## src/rtl/cpu_sequencer.sv

```systemverilog
// Control sequencer for the 8-bit accumulator CPU: fetch, decode, execute.
// Latency: 4 to 9 cycles per instruction; instr_done marks the final cycle.
// Backpressure: run low in FETCH_0 stalls before the next instruction, with all outputs 0.
module cpu_sequencer #(
  parameter logic [2:0] ALU_ADD_SEL = 3'b000,
  parameter logic [2:0] ALU_SUB_SEL = 3'b001,
  parameter int         Z_BIT       = 2
) (
  input  logic       clock,
  input  logic       reset,
  input  logic       run,
  input  logic [7:0] IR,
  input  logic [3:0] CCR_Result,
  output logic       IR_Load,
  output logic       MAR_Load,
  output logic       PC_Load,
  output logic       PC_Inc,
  output logic       A_Load,
  output logic       B_Load,
  output logic       CCR_Load,
  output logic [2:0] ALU_Sel,
  output logic [1:0] Bus1_Sel,
  output logic [1:0] Bus2_Sel,
  output logic       write,
  output logic       instr_done,
  output logic       illegal_op
);

  localparam logic [7:0] OP_LDA_IMM = 8'h86;
  localparam logic [7:0] OP_LDA_DIR = 8'h87;
  localparam logic [7:0] OP_LDB_IMM = 8'h88;
  localparam logic [7:0] OP_LDB_DIR = 8'h89;
  localparam logic [7:0] OP_STA_DIR = 8'h96;
  localparam logic [7:0] OP_ADD_AB  = 8'h42;
  localparam logic [7:0] OP_SUB_AB  = 8'h43;
  localparam logic [7:0] OP_BRA     = 8'h20;
  localparam logic [7:0] OP_BEQ     = 8'h23;

  localparam logic [1:0] B1_PC  = 2'b00;
  localparam logic [1:0] B1_A   = 2'b01;
  localparam logic [1:0] B1_B   = 2'b10;
  localparam logic [1:0] B2_ALU = 2'b00;
  localparam logic [1:0] B2_B1  = 2'b01;
  localparam logic [1:0] B2_MEM = 2'b10;

  // 30 states in 5 bits; the two spare encodings fall into the default arms.
  typedef enum logic [4:0] {
    S_FETCH_0, S_FETCH_1, S_FETCH_2, S_DECODE_3,
    S_LDA_IMM_4, S_LDA_IMM_5, S_LDA_IMM_6,
    S_LDB_IMM_4, S_LDB_IMM_5, S_LDB_IMM_6,
    S_LDA_DIR_4, S_LDA_DIR_5, S_LDA_DIR_6, S_LDA_DIR_7, S_LDA_DIR_8,
    S_LDB_DIR_4, S_LDB_DIR_5, S_LDB_DIR_6, S_LDB_DIR_7, S_LDB_DIR_8,
    S_STA_DIR_4, S_STA_DIR_5, S_STA_DIR_6, S_STA_DIR_7,
    S_ADD_AB_4, S_SUB_AB_4,
    S_BRA_4, S_BRA_5, S_BRA_6,
    S_BEQ_NT_4
  } state_t;

  state_t r_state;
  state_t w_next;
  logic   w_illegal;
  logic   w_unused_ccr;

  // Only the Z flag steers the sequence; the other flags are carried for completeness.
  assign w_unused_ccr = ^CCR_Result;

  // State register; reset parks the FSM in FETCH_0 so the first free cycle fetches.
  always_ff @(posedge clock) begin
    if (reset) r_state <= S_FETCH_0;
    else       r_state <= w_next;
  end

  // Next-state selection and state-decoded strobes; reset forces every output low.
  always_comb begin
    w_next     = S_FETCH_0;
    w_illegal  = 1'b0;
    IR_Load    = 1'b0;
    MAR_Load   = 1'b0;
    PC_Load    = 1'b0;
    PC_Inc     = 1'b0;
    A_Load     = 1'b0;
    B_Load     = 1'b0;
    CCR_Load   = 1'b0;
    ALU_Sel    = ALU_ADD_SEL;
    Bus1_Sel   = B1_PC;
    Bus2_Sel   = B2_ALU;
    write      = 1'b0;
    instr_done = 1'b0;
    illegal_op = 1'b0;

    case (r_state)
      S_FETCH_0:   w_next = run ? S_FETCH_1 : S_FETCH_0;
      S_FETCH_1:   w_next = S_FETCH_2;
      S_FETCH_2:   w_next = S_DECODE_3;
      S_DECODE_3: begin
        case (IR)
          OP_LDA_IMM: w_next = S_LDA_IMM_4;
          OP_LDB_IMM: w_next = S_LDB_IMM_4;
          OP_LDA_DIR: w_next = S_LDA_DIR_4;
          OP_LDB_DIR: w_next = S_LDB_DIR_4;
          OP_STA_DIR: w_next = S_STA_DIR_4;
          OP_ADD_AB:  w_next = S_ADD_AB_4;
          OP_SUB_AB:  w_next = S_SUB_AB_4;
          OP_BRA:     w_next = S_BRA_4;
          OP_BEQ:     w_next = CCR_Result[Z_BIT] ? S_BRA_4 : S_BEQ_NT_4;
          default:    w_illegal = 1'b1;
        endcase
      end
      S_LDA_IMM_4: w_next = S_LDA_IMM_5;
      S_LDA_IMM_5: w_next = S_LDA_IMM_6;
      S_LDB_IMM_4: w_next = S_LDB_IMM_5;
      S_LDB_IMM_5: w_next = S_LDB_IMM_6;
      S_LDA_DIR_4: w_next = S_LDA_DIR_5;
      S_LDA_DIR_5: w_next = S_LDA_DIR_6;
      S_LDA_DIR_6: w_next = S_LDA_DIR_7;
      S_LDA_DIR_7: w_next = S_LDA_DIR_8;
      S_LDB_DIR_4: w_next = S_LDB_DIR_5;
      S_LDB_DIR_5: w_next = S_LDB_DIR_6;
      S_LDB_DIR_6: w_next = S_LDB_DIR_7;
      S_LDB_DIR_7: w_next = S_LDB_DIR_8;
      S_STA_DIR_4: w_next = S_STA_DIR_5;
      S_STA_DIR_5: w_next = S_STA_DIR_6;
      S_STA_DIR_6: w_next = S_STA_DIR_7;
      S_BRA_4:     w_next = S_BRA_5;
      S_BRA_5:     w_next = S_BRA_6;
      default:     w_next = S_FETCH_0;
    endcase

    if (!reset) begin
      case (r_state)
        S_FETCH_0: begin
          // A stalled fetch drives nothing, so MAR is not disturbed while waiting.
          MAR_Load = run;
          Bus2_Sel = run ? B2_B1 : B2_ALU;
        end
        S_FETCH_1, S_LDA_IMM_5, S_LDB_IMM_5, S_LDA_DIR_5, S_LDB_DIR_5, S_STA_DIR_5:
          PC_Inc = 1'b1;
        S_FETCH_2: begin
          Bus2_Sel = B2_MEM;
          IR_Load  = 1'b1;
        end
        S_DECODE_3: begin
          illegal_op = w_illegal;
          instr_done = w_illegal;
        end
        S_LDA_IMM_4, S_LDB_IMM_4, S_LDA_DIR_4, S_LDB_DIR_4, S_STA_DIR_4, S_BRA_4: begin
          Bus2_Sel = B2_B1;
          MAR_Load = 1'b1;
        end
        S_LDA_IMM_6, S_LDA_DIR_8: begin
          Bus2_Sel   = B2_MEM;
          A_Load     = 1'b1;
          instr_done = 1'b1;
        end
        S_LDB_IMM_6, S_LDB_DIR_8: begin
          Bus2_Sel   = B2_MEM;
          B_Load     = 1'b1;
          instr_done = 1'b1;
        end
        S_LDA_DIR_6, S_LDB_DIR_6, S_STA_DIR_6: begin
          Bus2_Sel = B2_MEM;
          MAR_Load = 1'b1;
        end
        S_STA_DIR_7: begin
          Bus1_Sel   = B1_A;
          write      = 1'b1;
          instr_done = 1'b1;
        end
        S_ADD_AB_4, S_SUB_AB_4: begin
          Bus1_Sel   = B1_B;
          Bus2_Sel   = B2_ALU;
          ALU_Sel    = (r_state == S_SUB_AB_4) ? ALU_SUB_SEL : ALU_ADD_SEL;
          A_Load     = 1'b1;
          CCR_Load   = 1'b1;
          instr_done = 1'b1;
        end
        S_BRA_6: begin
          Bus2_Sel   = B2_MEM;
          PC_Load    = 1'b1;
          instr_done = 1'b1;
        end
        S_BEQ_NT_4: begin
          PC_Inc     = 1'b1;
          instr_done = 1'b1;
        end
        default: ;
      endcase
    end
  end

endmodule

```

## config.mk

```make
export PLATFORM = asap7
export DESIGN_NAME = cpu_sequencer
export DESIGN_NICKNAME = d
export VERILOG_FILES = /design/src/rtl/cpu_sequencer.sv
export SDC_FILE = /design/constraint.sdc
export NUM_CORES = 1
export LEC_CHECK = 0
export BUFFER_PORTS_ARGS = -buffer_cell BUFx2_ASAP7_75t_R
export CORE_MARGIN = 1
export CORE_UTILIZATION = 35
export CORNER = BC
export DETAILED_ROUTE_END_ITERATION = 8
export SYNTH_ARGS = -nofsm -noshare
export SYNTH_HDL_FRONTEND = slang
export SYNTH_SLANG_ARGS = --single-unit
```

## constraint.sdc

```tcl
# times in ps, capacitances in fF
create_clock -name clock -period 170 [get_ports clock]
set_clock_uncertainty 15 [all_clocks]
set_input_delay 8.5 -clock clock [delete_from_list [all_inputs] [get_ports clock]]
set_output_delay 8.5 -clock clock [all_outputs]
set_load 5 [all_outputs]
```

==> Yosys cells after proc, flatten, opt, wreduce, memory -nomap -nowiden <==
Index checks and enable logic that the tools add are counted.
{ "word_totals": {"mem_bits_ro": 0, "inputBits": 15, "ram_bits": 0, "word_cells": 82, "latchBits": 0, "regBits": 5, "mem_count": 0} }
{ "op_classes": {"n_lt_le_gt_ge": 0, "n_div": 0, "multipliers": 0, "n_shift": 0, "bitwise_logic": 0, "mux": 33, "addsub": 0, "n_eq_ne": 38, "reduce_logical": 10} }
{ "ops": {"columns": ["cell", "count"], "rows": [
  ["5-bit case mux with 21 select lines", 1],
  ["5-bit == test, second input constant", 14],
  ["5-bit case mux with 9 select lines", 1],
  ["5-bit by 4-bit == test with 1-bit output, second input constant", 8],
  ["8-bit == test, second input constant", 5],
  ["9-bit OR reduction", 4],
  ["1-bit 2-to-1 mux", 24],
  ["5-bit by 3-bit == test with 1-bit output, second input constant", 4],
  ["8-bit by 6-bit == test with 1-bit output, second input constant", 2],
  ["8-bit by 7-bit == test with 1-bit output, second input constant", 2],
  ["5-bit by 2-bit == test with 1-bit output, second input constant", 2],
  ["7-bit OR reduction", 1],
  ["2-bit case mux with 3 select lines", 1],
  ["6-bit OR reduction", 1],
  ["5-bit by 1-bit == test with 1-bit output, second input constant", 1],
  ["5-bit zero test", 1],
  ["2-bit 2-to-1 mux", 2],
  ["1-bit case mux with 2 select lines", 2],
  ["2-bit case mux with 2 select lines", 1],
  ["2-bit OR reduction", 2],
  ["4-bit OR reduction", 1],
  ["3-bit 2-to-1 mux", 1]
]} }

==> Depth between registers and ports, before layout <==
Gate-level depths: netlist (run 1).
{ "depth": {"word_depth": 5, "depth_mapped": 7, "mapped_depth_nobuf": 5} }

==> Worst setup path after synthesis (run 1) <==
OpenSTA, ideal clock, no wires.
{ "synth_timing": {"path_kind": "flip-flop to output port", "from": "register r_state[1]", "to": "output instr_done", "n_path_buf": 0, "stages_incl_launch_ff": 6, "slack_ps": -15.3, "t_arrival_ps": 161.8, "path_cell_list": "DFFHQNx1 INVx1 AND5x2 NAND2x1 OR3x1 AOI21x1"} }
{ "synth_between": {"elab_chain_cells": 4, "elab_cells_between_ends": 13} }
{ "synth_lines": {"columns": ["item", "line_no", "source"], "rows": [
  ["from (decl)", "59", "state_t r_state;"],
  ["from (signal assigned)", "70", "else r_state <= w_next;"],
  ["5-bit == test, or another cell as far along", "130", "case (r_state)"],
  ["9-bit OR reduction (no source line)", null, null],
  ["1-bit case mux with 2 select lines *", "130", null],
  ["1-bit 2-to-1 mux *", "129", "if (!reset) begin"],
  ["to (decl)", "25", "output logic instr_done,"]
]} }
Every way passes the cells marked *; elsewhere a longest branch is shown, timed or not.

==> Final worst setup path (run 1) <==
{ "layout_timing": {"from": "register r_state[3]", "to": "output Bus2_Sel[1]"} }
{ "layout_between": {"elab_chain_cells": 4, "elab_cells_between_ends": 20} }
{ "layout_lines": {"columns": ["item", "line_no", "source"], "rows": [
  ["5-bit == test, or another cell as far along", "130", null],
  ["9-bit OR reduction (no source line) or 6-bit OR reduction (tied branches)", null, null],
  ["2-bit case mux with 3 select lines *", "130", null],
  ["2-bit 2-to-1 mux *", "129", null],
  ["to (decl)", "23", "output logic [1:0] Bus2_Sel,"]
]} }
Marks and branches as above.

==> impl_summary.log, run 1 <==
[metrics] status: finished, violations left
[metrics] failing checks: setup timing
[metrics] # H-tree levels: 1
[metrics] number of flip-flops under the largest register name: 5
[metrics] Vert. Die Dim: 8.480 um
[metrics] total number of yosys warnings: 1
[metrics] register with the most flip-flops: r_state
[metrics] number of violations of the max-capacitance limit: 0
[metrics] final net count: 215
[metrics] worst path required time: 147 ps
[metrics] number of distinct library cells after synthesis: 32
[metrics] average wire per cell in the routed design: 1.592 um
[metrics] x dimension of the die: 8.480 um
[metrics] number of failing hold endpoints at the final stage: 0
[metrics] main combinational cell family by area after synthesis: simple AND/OR/NAND/NOR gates
[metrics] post-synthesis share of cell area spent on and, or, nand and nor gates: 0.4038
[metrics] area inside the core boundary: 39.91 um^2
[metrics] cell area after synthesis: 14.70 um^2
[metrics] leakage power: 16.79 nW
[metrics] DRC: 0
[metrics] worst-margin pin slew: 35.61 ps
[metrics] Remaining Overflow, GRT: 0
[metrics] HP Class: input pin to flip-flop
[metrics] Ports: 32
[metrics] Final ANT Viol Nets: 0
[metrics] shortest clock period the worst path allows after layout: 208.5 ps
[metrics] initial standard-cell utilization of the core: 0.3683
[metrics] stages on the worst setup path: 6
[metrics] total power of the final layout: 0.1898 mW
[metrics] maximum buffer depth of the clock tree: 2
[metrics] post-synthesis instance total: 143
[metrics] registers with the highest flip-flop counts: r_state: 5 flops
[metrics] clock tree from TritonCTS: built
[metrics] kind of critical path: flip-flop to primary output
[metrics] area share of the largest cell type after synthesis: 0.1111
[metrics] startpoint type of the worst setup path: flip-flop
[metrics] CTS hold repair buffers: 0
[metrics] Critical Path AT: 185 ps
[metrics] share of the synthesized area in compound gates (AO/OA/AOI/OAI): 0.3492
[metrics] last weighted congestion value of the routability-driven placer: 0.5199
[metrics] Reg clk slew, reported paths: 10 ps
[metrics] post-layout instance area: 21.32 um^2
[metrics] register bit count reported by yosys: 5
[metrics] final antenna diode count: 0
[metrics] routed via count divided by cell count: 6.343
[metrics] worst-case reg-to-reg path depth: 6
[metrics] cell taking the most area after synthesis: OA21x2
[metrics] number of sinks on the clock net: 5
[metrics] Layout Area Growth over Synthesis: 45.04%
[metrics] wire length of the first global-routing pass: 650 um
[metrics] slew margin rel.: 0.8887
[metrics] Iter 0 DRT Violations: 19
[metrics] Clock Latency Late Sink: 27 ps
[metrics] final cycle utilization of the critical path: 1.226
[metrics] number of global-route vias before repair: 1507
[metrics] DR vias: 1554
[metrics] largest stage delay on the critical path: 52 ps
[metrics] setup repair after global routing missed its margin: yes
[metrics] fmax: 4797 MHz
[metrics] least setup slack across all paths after layout: -38.45 ps
[metrics] TritonRoute pass-1 iters: 3
[metrics] placement row count: 23
[metrics] worst supply voltage drop on vdd: 0.002836 V
[metrics] clock root buffer: BUFx2
[metrics] pin count of the biggest net entering global routing: 15
[metrics] power density over the cells: 8902 mW/mm^2
[metrics] flip-flop cell with the highest count after synthesis: DFFHQNx1
[metrics] Setup Viol. Count Final: 20
[metrics] area share of xor/xnor cells in the synthesized design: 0.01091
[metrics] sequential area share after synthesis: 0.09921
[metrics] dpl cell area: 19.87 um^2
[metrics] Cell Chain, Critical Path: NAND2x1, BUFx3, OAI21x1, AO32x1, OA21x2, BUFx2
[metrics] Max Fanout on Critical Path: 6
[metrics] Hold Crit Depth: 5
[metrics] CP delay by family, top: flip-flops
[metrics] estimated wirelength of the detail-placed design: 318.7 um
[metrics] GRT Resource Usage Total: 0.07206
[metrics] cts bufs inserted: 3
[metrics] number of buffers inserted by port buffering: 26
[metrics] proportion of layout cells with a drive suffix above 1: 0.5528
[metrics] Total Die Area: 71.91 um^2
[metrics] Critical path buffers and inverters: 2
[metrics] commonest cells in the netlist: OA21x2, AND3x1, NOR2x1, AO21x1
[metrics] top cells by area in the synthesized netlist: OA21x2, DFFHQNx1, AND3x1
[metrics] Post-Synthesis Mean Instance Area: 0.1028 um^2
[metrics] capturing element type of the critical path: primary output
[metrics] most common cell in the netlist: OA21x2
[metrics] adder and majority cell fraction of the synthesized area: 0
[metrics] share of flip-flops with an asynchronous set or reset: 0
[metrics] total count of max-transition violations in the final report: 0
[metrics] Final Routed Wirelength: 390 um
[metrics] library cell contributing the largest single delay on the critical path: DFFHQNx2
## area by class of cell
class                           count  area [um^2]
Tap cell                           46        1.341
Inverter                           13       0.6853
Clock buffer                        4       0.2916
Multi-Input combinational cell    109        11.52
Tie cell                            2      0.08748
Sequential cell                     5        1.487
Timing Repair Buffer               66        5.905
Fill cell                         237        18.59
## path summary, 6_finish.rpt
kind / from / end / slack (ps)
setup / recovery: r_state[3] / Bus2_Sel[1] / -38
setup reg to reg: r_state[4] / r_state[1] / -15
hold / removal: CCR_Result[2] / r_state[2] / 6
hold reg to reg: r_state[2] / r_state[2] / 67
## placed cells by master (no fill, tap or decap), drive strengths merged
| master | instances |
|---|---|
| AND3 | 15 |
| NAND2 | 7 |
| NOR3 | 1 |
| OA211 | 3 |
| AND5 | 6 |
| DFFHQN | 5 |
| OAI21 | 4 |
| NAND3 | 1 |
| AOI221 | 1 |
| OR5 | 1 |
| AO32 | 5 |
| OAI22 | 1 |
| AOI22 | 2 |
| INV | 13 |
| AND4 | 1 |
| TIELO | 2 |
| BUF | 70 |
| OA21 | 16 |
| NOR2 | 12 |
| OR3 | 8 |
| OA22 | 1 |
| AND2 | 7 |
| AO21 | 11 |
| AOI21 | 3 |
| XNOR2 | 1 |
| OR2 | 2 |
## power breakdown
part	switching, mW	internal [mW]	total (mW)	leakage [nW]
Sequential	0.00176	0.0469	0.0487	0.906
Combinational	0.0471	0.0432	0.0902	15.7
Clock	0.0200	0.0308	0.0508	0.174
Total	0.0688	0.121	0.190	16.8
## what timing repair did
| item | CTS | global route |
|---|---|---|
| setup buffers | 6 | 0 |
| pin swaps | 10 | 1 |
| endpoints found under the hold margin | 0 | 0 |
| setup endpoints to repair | 20 | 20 |
| resized for setup | 18 | 2 |
## per-stage QoR
stage	TNS, ps	instances	setup slack [ps]	hold slack (ps)	util
after floorplan	-13.45	144	-4.264	19.08	-
after detailed placement	-116.5	235	-13.73	34.04	0.4980
after global routing	-601.6	245	-44.76	5.549	0.5342
after CTS	-499.3	245	-37.18	5.448	0.5312
final	-504.7	245	-38.45	5.575	0.5342
after global placement	-101.0	235	-11.72	33.78	0.4980
## routing by layer
layer / global-route usage / wire, um
M3: 0.1496 / 198
M7: 0 / 0
M4: 0.01965 / 32
M2: 0.1554 / 141
M6: 0 / 0
M5: 0.02375 / 17
## worst min-delay path, stage by stage
cell and delay, ps:
BUFx2 11, INVx1 6, AOI22x1 9, AOI21x1 7
OA21x2 16
## kinds of logic (layout without fill, tap and decap cells)
logic type / Yosys count / after routing
AND/OR/NAND/NOR: 61 / 61
AO/OA/AOI/OAI: 47 / 47
buffers and inverters: 28 / 83
flip-flops: 5 / 5
other: 1 / 2
XOR/XNOR: 1 / 1
No activity file was read; power rests on OpenSTA's default activity.
==> inputs of run 2 (changes only) <==
--- a/config.mk
+++ b/config.mk
@@ -13,3 +13,4 @@
 export SYNTH_ARGS = -nofsm -noshare
 export SYNTH_HDL_FRONTEND = slang
 export SYNTH_SLANG_ARGS = --single-unit
+export TNS_END_PERCENT = 30
==> run 2 against run 1 <==
  * The run still ends with setup timing unresolved
  * Setup slack gained 1.3 ps
  * Final cell count grew 1.6%
  * Clock power shrank 4%
  * Largest power group unchanged
  * Highest routed layer unchanged
  * Fmax grew 0.64%
  * Utilization grew 1.6 points
  * Sequential share of layout area shrank 0.20 points
  * Critical path type unchanged
==> impl_summary.log, run 2 (synthesis gave the netlist of run 1 again) <==
[metrics] Final ANT Viol Nets: 0
[metrics] placement row count: 23
[metrics] filler instances: 234
[metrics] Reg clk slew, reported paths: 9 ps
[metrics] critical register-to-register path endpoint: r_state[1]
[metrics] average wire per cell in the routed design: 1.639 um
[metrics] Clock Latency Late Sink: 26 ps
[metrics] worst reg2reg startpoint: r_state[3]
[metrics] GRT Resource Usage Total: 0.07385
[metrics] HP Class: input pin to flip-flop
[metrics] Final Routed Wirelength: 408 um
[metrics] Sum Neg Setup Slack: -500.9 ps
[metrics] number of buffers inserted by port buffering: 26
[metrics] setup slack of the most critical reg-to-reg path: -14 ps
[metrics] number of global-route vias before repair: 1556
[metrics] TritonRoute pass-1 iters: 3
[metrics] DR vias: 1600
[metrics] sum of routed wire segments on M2: 138 um
[metrics] last weighted congestion value of the routability-driven placer: 0.5043
[metrics] worst-margin pin slew: 36.33 ps
[metrics] worst-case reg-to-reg path depth: 7
[metrics] number of flip-flops under the largest register name: 5
[metrics] failing checks: setup timing
[metrics] worst path required time: 147 ps
[metrics] Cell Chain, Critical Path: BUFx6f, XNOR2x2, OAI22x1, AO32x1, AND2x2, BUFx6f
[metrics] cts bufs inserted: 3
[metrics] P_int: 0.1248 mW
[metrics] slew margin rel.: 0.8865
[metrics] maximum buffer depth of the clock tree: 2
[metrics] kind of critical path: flip-flop to primary output
[metrics] final cycle utilization of the critical path: 1.218
[metrics] Hold Crit Endpoint: r_state[2]
[metrics] Layout Area Growth over Synthesis: 49.30%
[metrics] proportion of layout cells with a drive suffix above 1: 0.5714
[metrics] CTS hold repair buffers: 0
[metrics] clock root buffer: BUFx2
[metrics] Non-Filler Instances: 249
[metrics] number of sinks on the clock net: 5
[metrics] leakage power: 17.96 nW
[metrics] leading cell type in the layout, fill and taps excluded: BUFx3
[metrics] Min-Delay Startpoint: CCR_Result[2]
[metrics] routed via count divided by cell count: 6.426
[metrics] cell total after placement: 235
[metrics] largest stage delay on the critical path: 54 ps
[metrics] Setup Viol. Count Final: 20
[metrics] Critical Path AT: 184 ps
[metrics] # H-tree levels: 1
[metrics] Critical path buffers and inverters: 2
[metrics] pin count of the biggest net entering global routing: 15
[metrics] most prevalent standard cell on the critical path: BUFx6f
[metrics] least setup slack across all paths after layout: -37.13 ps
[metrics] x dimension of the die: 8.480 um
[metrics] Iter 0 DRT Violations: 38
[metrics] clock tree from TritonCTS: built
[metrics] final net count: 219
[metrics] Max Fanout on Critical Path: 6
[metrics] Ports: 32
[metrics] wire length of the first global-routing pass: 670 um
[metrics] Sw Ratio: 0.3537
[metrics] Hold Crit Depth: 5
[metrics] Total Die Area: 71.91 um^2
[metrics] Remaining Overflow, GRT: 0
[metrics] capturing element type of the critical path: primary output
[metrics] shortest clock period the worst path allows after layout: 207.1 ps
[metrics] initial standard-cell utilization of the core: 0.3683
[metrics] total power of the final layout: 0.1932 mW
[metrics] Flop pwr share: 0.252
[metrics] routed length on M4: 45 um
[metrics] area inside the core boundary: 39.91 um^2
[metrics] Vert. Die Dim: 8.480 um
[metrics] fmax: 4828 MHz
[metrics] number of failing hold endpoints at the final stage: 0
[metrics] switching component of the power: 0.06832 mW
[metrics] power density over the cells: 8804 mW/mm^2
[metrics] portion of total power attributed to combinational logic: 0.494
[metrics] DRC: 0
[metrics] part of the power in the clock network: 0.253
[metrics] commonest non-fill, non-tap cells in the layout: BUFx3, BUFx2, OA21x2
[metrics] register with the most flip-flops: r_state
[metrics] startpoint type of the worst setup path: flip-flop
[metrics] pre-CTS setup slack: -12.13 ps
[metrics] CP delay by family, top: flip-flops
[metrics] final antenna diode count: 0
[metrics] routed wire length on M3: 201 um
[metrics] number of violations of the max-capacitance limit: 0
[metrics] total count of max-transition violations in the final report: 0
[metrics] estimated wirelength of the detail-placed design: 311.5 um
[metrics] status: finished, violations left
[metrics] setup repair after global routing missed its margin: yes
[metrics] worst supply voltage drop on vdd: 0.002597 V
[metrics] post-layout instance area: 21.94 um^2
[metrics] registers with the highest flip-flop counts: r_state: 5 flops
[metrics] dpl cell area: 20.03 um^2
[metrics] library cell contributing the largest single delay on the critical path: DFFHQNx2
run 2: cell count changes in the layout (fill, tap and decap cells not counted), sizes merged:
cell,before,now
BUF,70,74
run 2: power by group through the flow:
stage | Combinational, mW | Sequential [mW] | Clock [mW]
2_1_floorplan | 0.0621 | 0.0499 | 0
3_3_place_gp | 0.0901 | 0.0498 | 0
3_5_place_dp | 0.0910 | 0.0498 | 0
4_1_cts | 0.0947 | 0.0488 | 0.0502
5_1_grt | 0.0986 | 0.0487 | 0.0534
6_report | 0.0955 | 0.0488 | 0.0490
run 2: worst max-delay path by stage:
stage	startpoint	end	slack [ps]	cells after the start
6_report	r_state[3]	PC_Inc	-37	6
5_1_grt	r_state[3]	MAR_Load	-42	6
4_1_cts	r_state[3]	PC_Inc	-36	6
3_5_place_dp	r_state[3]	PC_Inc	-12	6
3_3_place_gp	r_state[3]	PC_Inc	-10	6
2_1_floorplan	r_state[1]	instr_done	-4	5
run 2: area by class of cell:
class | count | area (um^2) | share of cell area
inverters | 13 | 0.6707 | 0.03056
repair buffers | 70 | 6.648 | 0.3030
multi-input cells | 109 | 11.42 | 0.5203
flip-flops and latches | 5 | 1.487 | 0.06777
tie cells | 2 | 0.08748 | 0.003987
clock buffers | 4 | 0.2916 | 0.01329
well taps | 46 | 1.341 | 0.06113
run 2: timing repair:
action                     4_1_cts  5_1_grt
cloned                           1        0
setup buffers                    9        0
pin swaps                       10        2
resized for setup               26        0
setup endpoints to repair       20       20
run 2: metal layers:
layer,vias to the layer above,part of all wire,global-route usage
M1,631,-,-
M2,842,0.34,0.1475
M3,106,0.49,0.1588
M4,21,0.11,0.02501
M5,0,0.054,0.02563
M6,0,0,0
M7,-,0,0
run 2: stage by stage:
step	hold WS, ps	util
after floorplan	19.08	-
after global placement	34.18	0.5020
after detailed placement	34.14	0.5020
after CTS	5.228	0.5499
after global routing	6.217	0.5499
final	5.321	0.5499
run 2: worst register-to-register path, stage by stage (launching register included):
cell      delay (ps)
DFFHQNx2          54
BUFx6f            21
BUFx3             14
BUFx3             13
AO21x1            16
AND3x1            13
AO21x1            16
OA21x2            17
==> inputs of run 3 (changes only) <==
--- a/config.mk
+++ b/config.mk
@@ -10,6 +10,8 @@
 export CORE_UTILIZATION = 35
 export CORNER = BC
 export DETAILED_ROUTE_END_ITERATION = 8
+export GPL_TIMING_DRIVEN = 0
+export HOLD_SLACK_MARGIN = 10.0
 export SYNTH_ARGS = -nofsm -noshare
 export SYNTH_HDL_FRONTEND = slang
 export SYNTH_SLANG_ARGS = --single-unit
==> run 3 against run 2 <==
  * Worst hold slack better by 5.7 ps
  * Flip-flop and latch count unchanged
  * Sequential share of layout area increased by 0.059 points
  * Clock power increased by 71%
  * Power rose by 19%
  * Critical path depth grew 1
  * Utilization decreased by 0.48 points
  * Critical path type unchanged
  * First-iteration DRC count decreased by 5.3%
  * Highest routed layer unchanged
  * Sequential power shrank 2%
  * The flow still finishes with violations (setup timing)
  * Die area unchanged
  * Non-clock buffer count is 15 lower
  * Cell area shrank 0.86%
==> impl_summary.log, run 3 (synthesis gave the netlist of run 1 again) <==
[metrics] number of violations of the max-capacitance limit: 0
[metrics] Flop pwr share: 0.208
[metrics] total count of max-transition violations in the final report: 0
[metrics] Setup Viol. Count Final: 20
[metrics] Hold Crit Endpoint: r_state[2]
[metrics] Hold Crit Depth: 4
[metrics] clock tree from TritonCTS: built
[metrics] part of the power in the clock network: 0.363
[metrics] wire length of the first global-routing pass: 622 um
[metrics] TritonRoute pass-1 iters: 4
[metrics] library cell contributing the largest single delay on the critical path: DFFHQNx2
[metrics] pin count of the biggest net entering global routing: 11
[metrics] final antenna diode count: 0
[metrics] critical register-to-register path endpoint: r_state[1]
[metrics] setup repair after global routing missed its margin: yes
[metrics] routed via count divided by cell count: 6.453
[metrics] commonest non-fill, non-tap cells in the layout: BUFx3, BUFx2, BUFx6f, OA21x2, AND3x1
[metrics] least setup slack across all paths after layout: -40.64 ps
[metrics] clock root buffer: BUFx2
[metrics] Ports: 32
[metrics] Final Routed Wirelength: 385 um
[metrics] Critical path buffers and inverters: 2
[metrics] number of sinks on the clock net: 5
[metrics] Cell Chain, Critical Path: BUFx3, NAND2x2, OA21x2, OAI22x1, AO32x1, AND2x2, BUFx6f
[metrics] proportion of layout cells with a drive suffix above 1: 0.5479
[metrics] final cycle utilization of the critical path: 1.239
[metrics] Iter 0 DRT Violations: 36
[metrics] Min-Delay Startpoint: IR[3]
[metrics] maximum buffer depth of the clock tree: 2
[metrics] shortest clock period the worst path allows after layout: 210.6 ps
[metrics] x dimension of the die: 8.480 um
[metrics] cell total after placement: 214
[metrics] area inside the core boundary: 39.91 um^2
[metrics] Total Die Area: 71.91 um^2
[metrics] worst path required time: 147 ps
[metrics] number of flip-flops under the largest register name: 5
[metrics] worst supply voltage drop on vdd: 0.002578 V
[metrics] average wire per cell in the routed design: 1.645 um
[metrics] leakage power: 17.37 nW
[metrics] Non-Filler Instances: 234
[metrics] worst hold slack: 11.01 ps
[metrics] initial standard-cell utilization of the core: 0.3683
[metrics] kind of critical path: flip-flop to primary output
[metrics] worst-margin pin slew: 35.11 ps
[metrics] Critical Path AT: 187 ps
[metrics] status: finished, violations left
[metrics] leading cell type in the layout, fill and taps excluded: BUFx3
[metrics] placement row count: 23
[metrics] Final Util: 0.5451
[metrics] number of buffers inserted by port buffering: 24
[metrics] HP Class: input pin to flip-flop
[metrics] setup slack of the most critical reg-to-reg path: -16 ps
[metrics] register with the most flip-flops: r_state
[metrics] CP delay by family, top: flip-flops
[metrics] Layout Area Growth over Synthesis: 48.01%
[metrics] fmax: 4747 MHz
[metrics] portion of total power attributed to combinational logic: 0.429
[metrics] final net count: 204
[metrics] worst-case reg-to-reg path depth: 5
[metrics] DRC: 0
[metrics] P_int: 0.1589 mW
[metrics] number of failing hold endpoints at the final stage: 0
[metrics] number of global-route vias before repair: 1442
[metrics] cts bufs inserted: 3
[metrics] registers with the highest flip-flop counts: r_state: 5 flops
[metrics] Sum Neg Setup Slack: -503.8 ps
[metrics] Max Fanout on Critical Path: 5
[metrics] failing checks: setup timing
[metrics] power density over the cells: 10610 mW/mm^2
[metrics] # H-tree levels: 1
[metrics] pre-CTS setup slack: -22.91 ps
[metrics] estimated wirelength of the detail-placed design: 270.4 um
[metrics] Clock Latency Late Sink: 27 ps
[metrics] Remaining Overflow, GRT: 0
[metrics] GRT Resource Usage Total: 0.06746
[metrics] startpoint type of the worst setup path: flip-flop
[metrics] capturing element type of the critical path: primary output
[metrics] slew margin rel.: 0.8903
[metrics] worst reg2reg startpoint: r_state[3]
[metrics] last weighted congestion value of the routability-driven placer: 0.4853
[metrics] Final ANT Viol Nets: 0
[metrics] Sw Ratio: 0.3115
[metrics] Vert. Die Dim: 8.480 um
[metrics] DR vias: 1510
[metrics] switching component of the power: 0.07191 mW
[metrics] Reg clk slew, reported paths: 10 ps
[metrics] largest stage delay on the critical path: 50 ps
-- run 3: cell types whose count changed in the layout (fill, tap and decap cells not counted), sizes merged --
cell | before | now
BUF | 74 | 59
-- run 3: worst max path at each step --
stage	end	depth (start not counted)	slack, ps	from
detailed placement	PC_Inc	7	-23	r_state[4]
CTS	instr_done	8	-41	r_state[0]
global placement	PC_Inc	7	-22	r_state[4]
finish	PC_Inc	7	-41	r_state[3]
floorplan	instr_done	5	-4	r_state[1]
global route	instr_done	8	-46	r_state[0]
-- run 3: per-stage QoR --
stage / total power, mW / cell area [um^2]
after global routing: 0.2377 / 21.75
final: 0.2308 / 21.75
after global placement: 0.1282 / 17.92
after floorplan: 0.1120 / 14.83
after CTS: 0.2270 / 20.95
after detailed placement: 0.1287 / 17.92
-- run 3: cell type report --
type / count / area [um^2]
inverters: 13 / 0.7290
fillers: 218 / 18.15
plain buffers: 15 / 1.954
tie cells: 2 / 0.08748
repair buffers: 40 / 3.820
well taps: 46 / 1.341
multi-input cells: 109 / 11.88
clock buffers: 4 / 0.4520
flip-flops and latches: 5 / 1.487
-- run 3: what timing repair did --
item                                    4_1_cts  5_1_grt
setup buffers                                11        4
hold endpoints to repair                      2        0
gates resized for setup                      53        5
hold buffers                                  1        0
pin swaps                                     7        4
endpoints found under the setup margin       20       20
-- run 3: layer usage --
metal	up-vias	track usage	routed length (um)
M7	-	0	0
M6	0	0	0
M5	0	0.01938	17
M4	21	0.02323	45
M3	99	0.1340	186
M2	789	0.1506	136
M1	601	-	-
-- run 3: power groups by stage --
stage / registers, mW / clock network [mW] / logic [mW]
global route: 0.0480 / 0.0874 / 0.102
floorplan: 0.0499 / 0 / 0.0621
finish: 0.0480 / 0.0837 / 0.0991
CTS: 0.0480 / 0.0845 / 0.0946
detailed placement: 0.0502 / 0 / 0.0785
global placement: 0.0501 / 0 / 0.0781
-- run 3: worst reg2reg max path, stage delays in order, from the launching register on --
cell and delay [ps]:
DFFHQNx2 49, INVx1 20, OR3x1 29, AO21x1 20, OA211x2 32, OA21x2 16
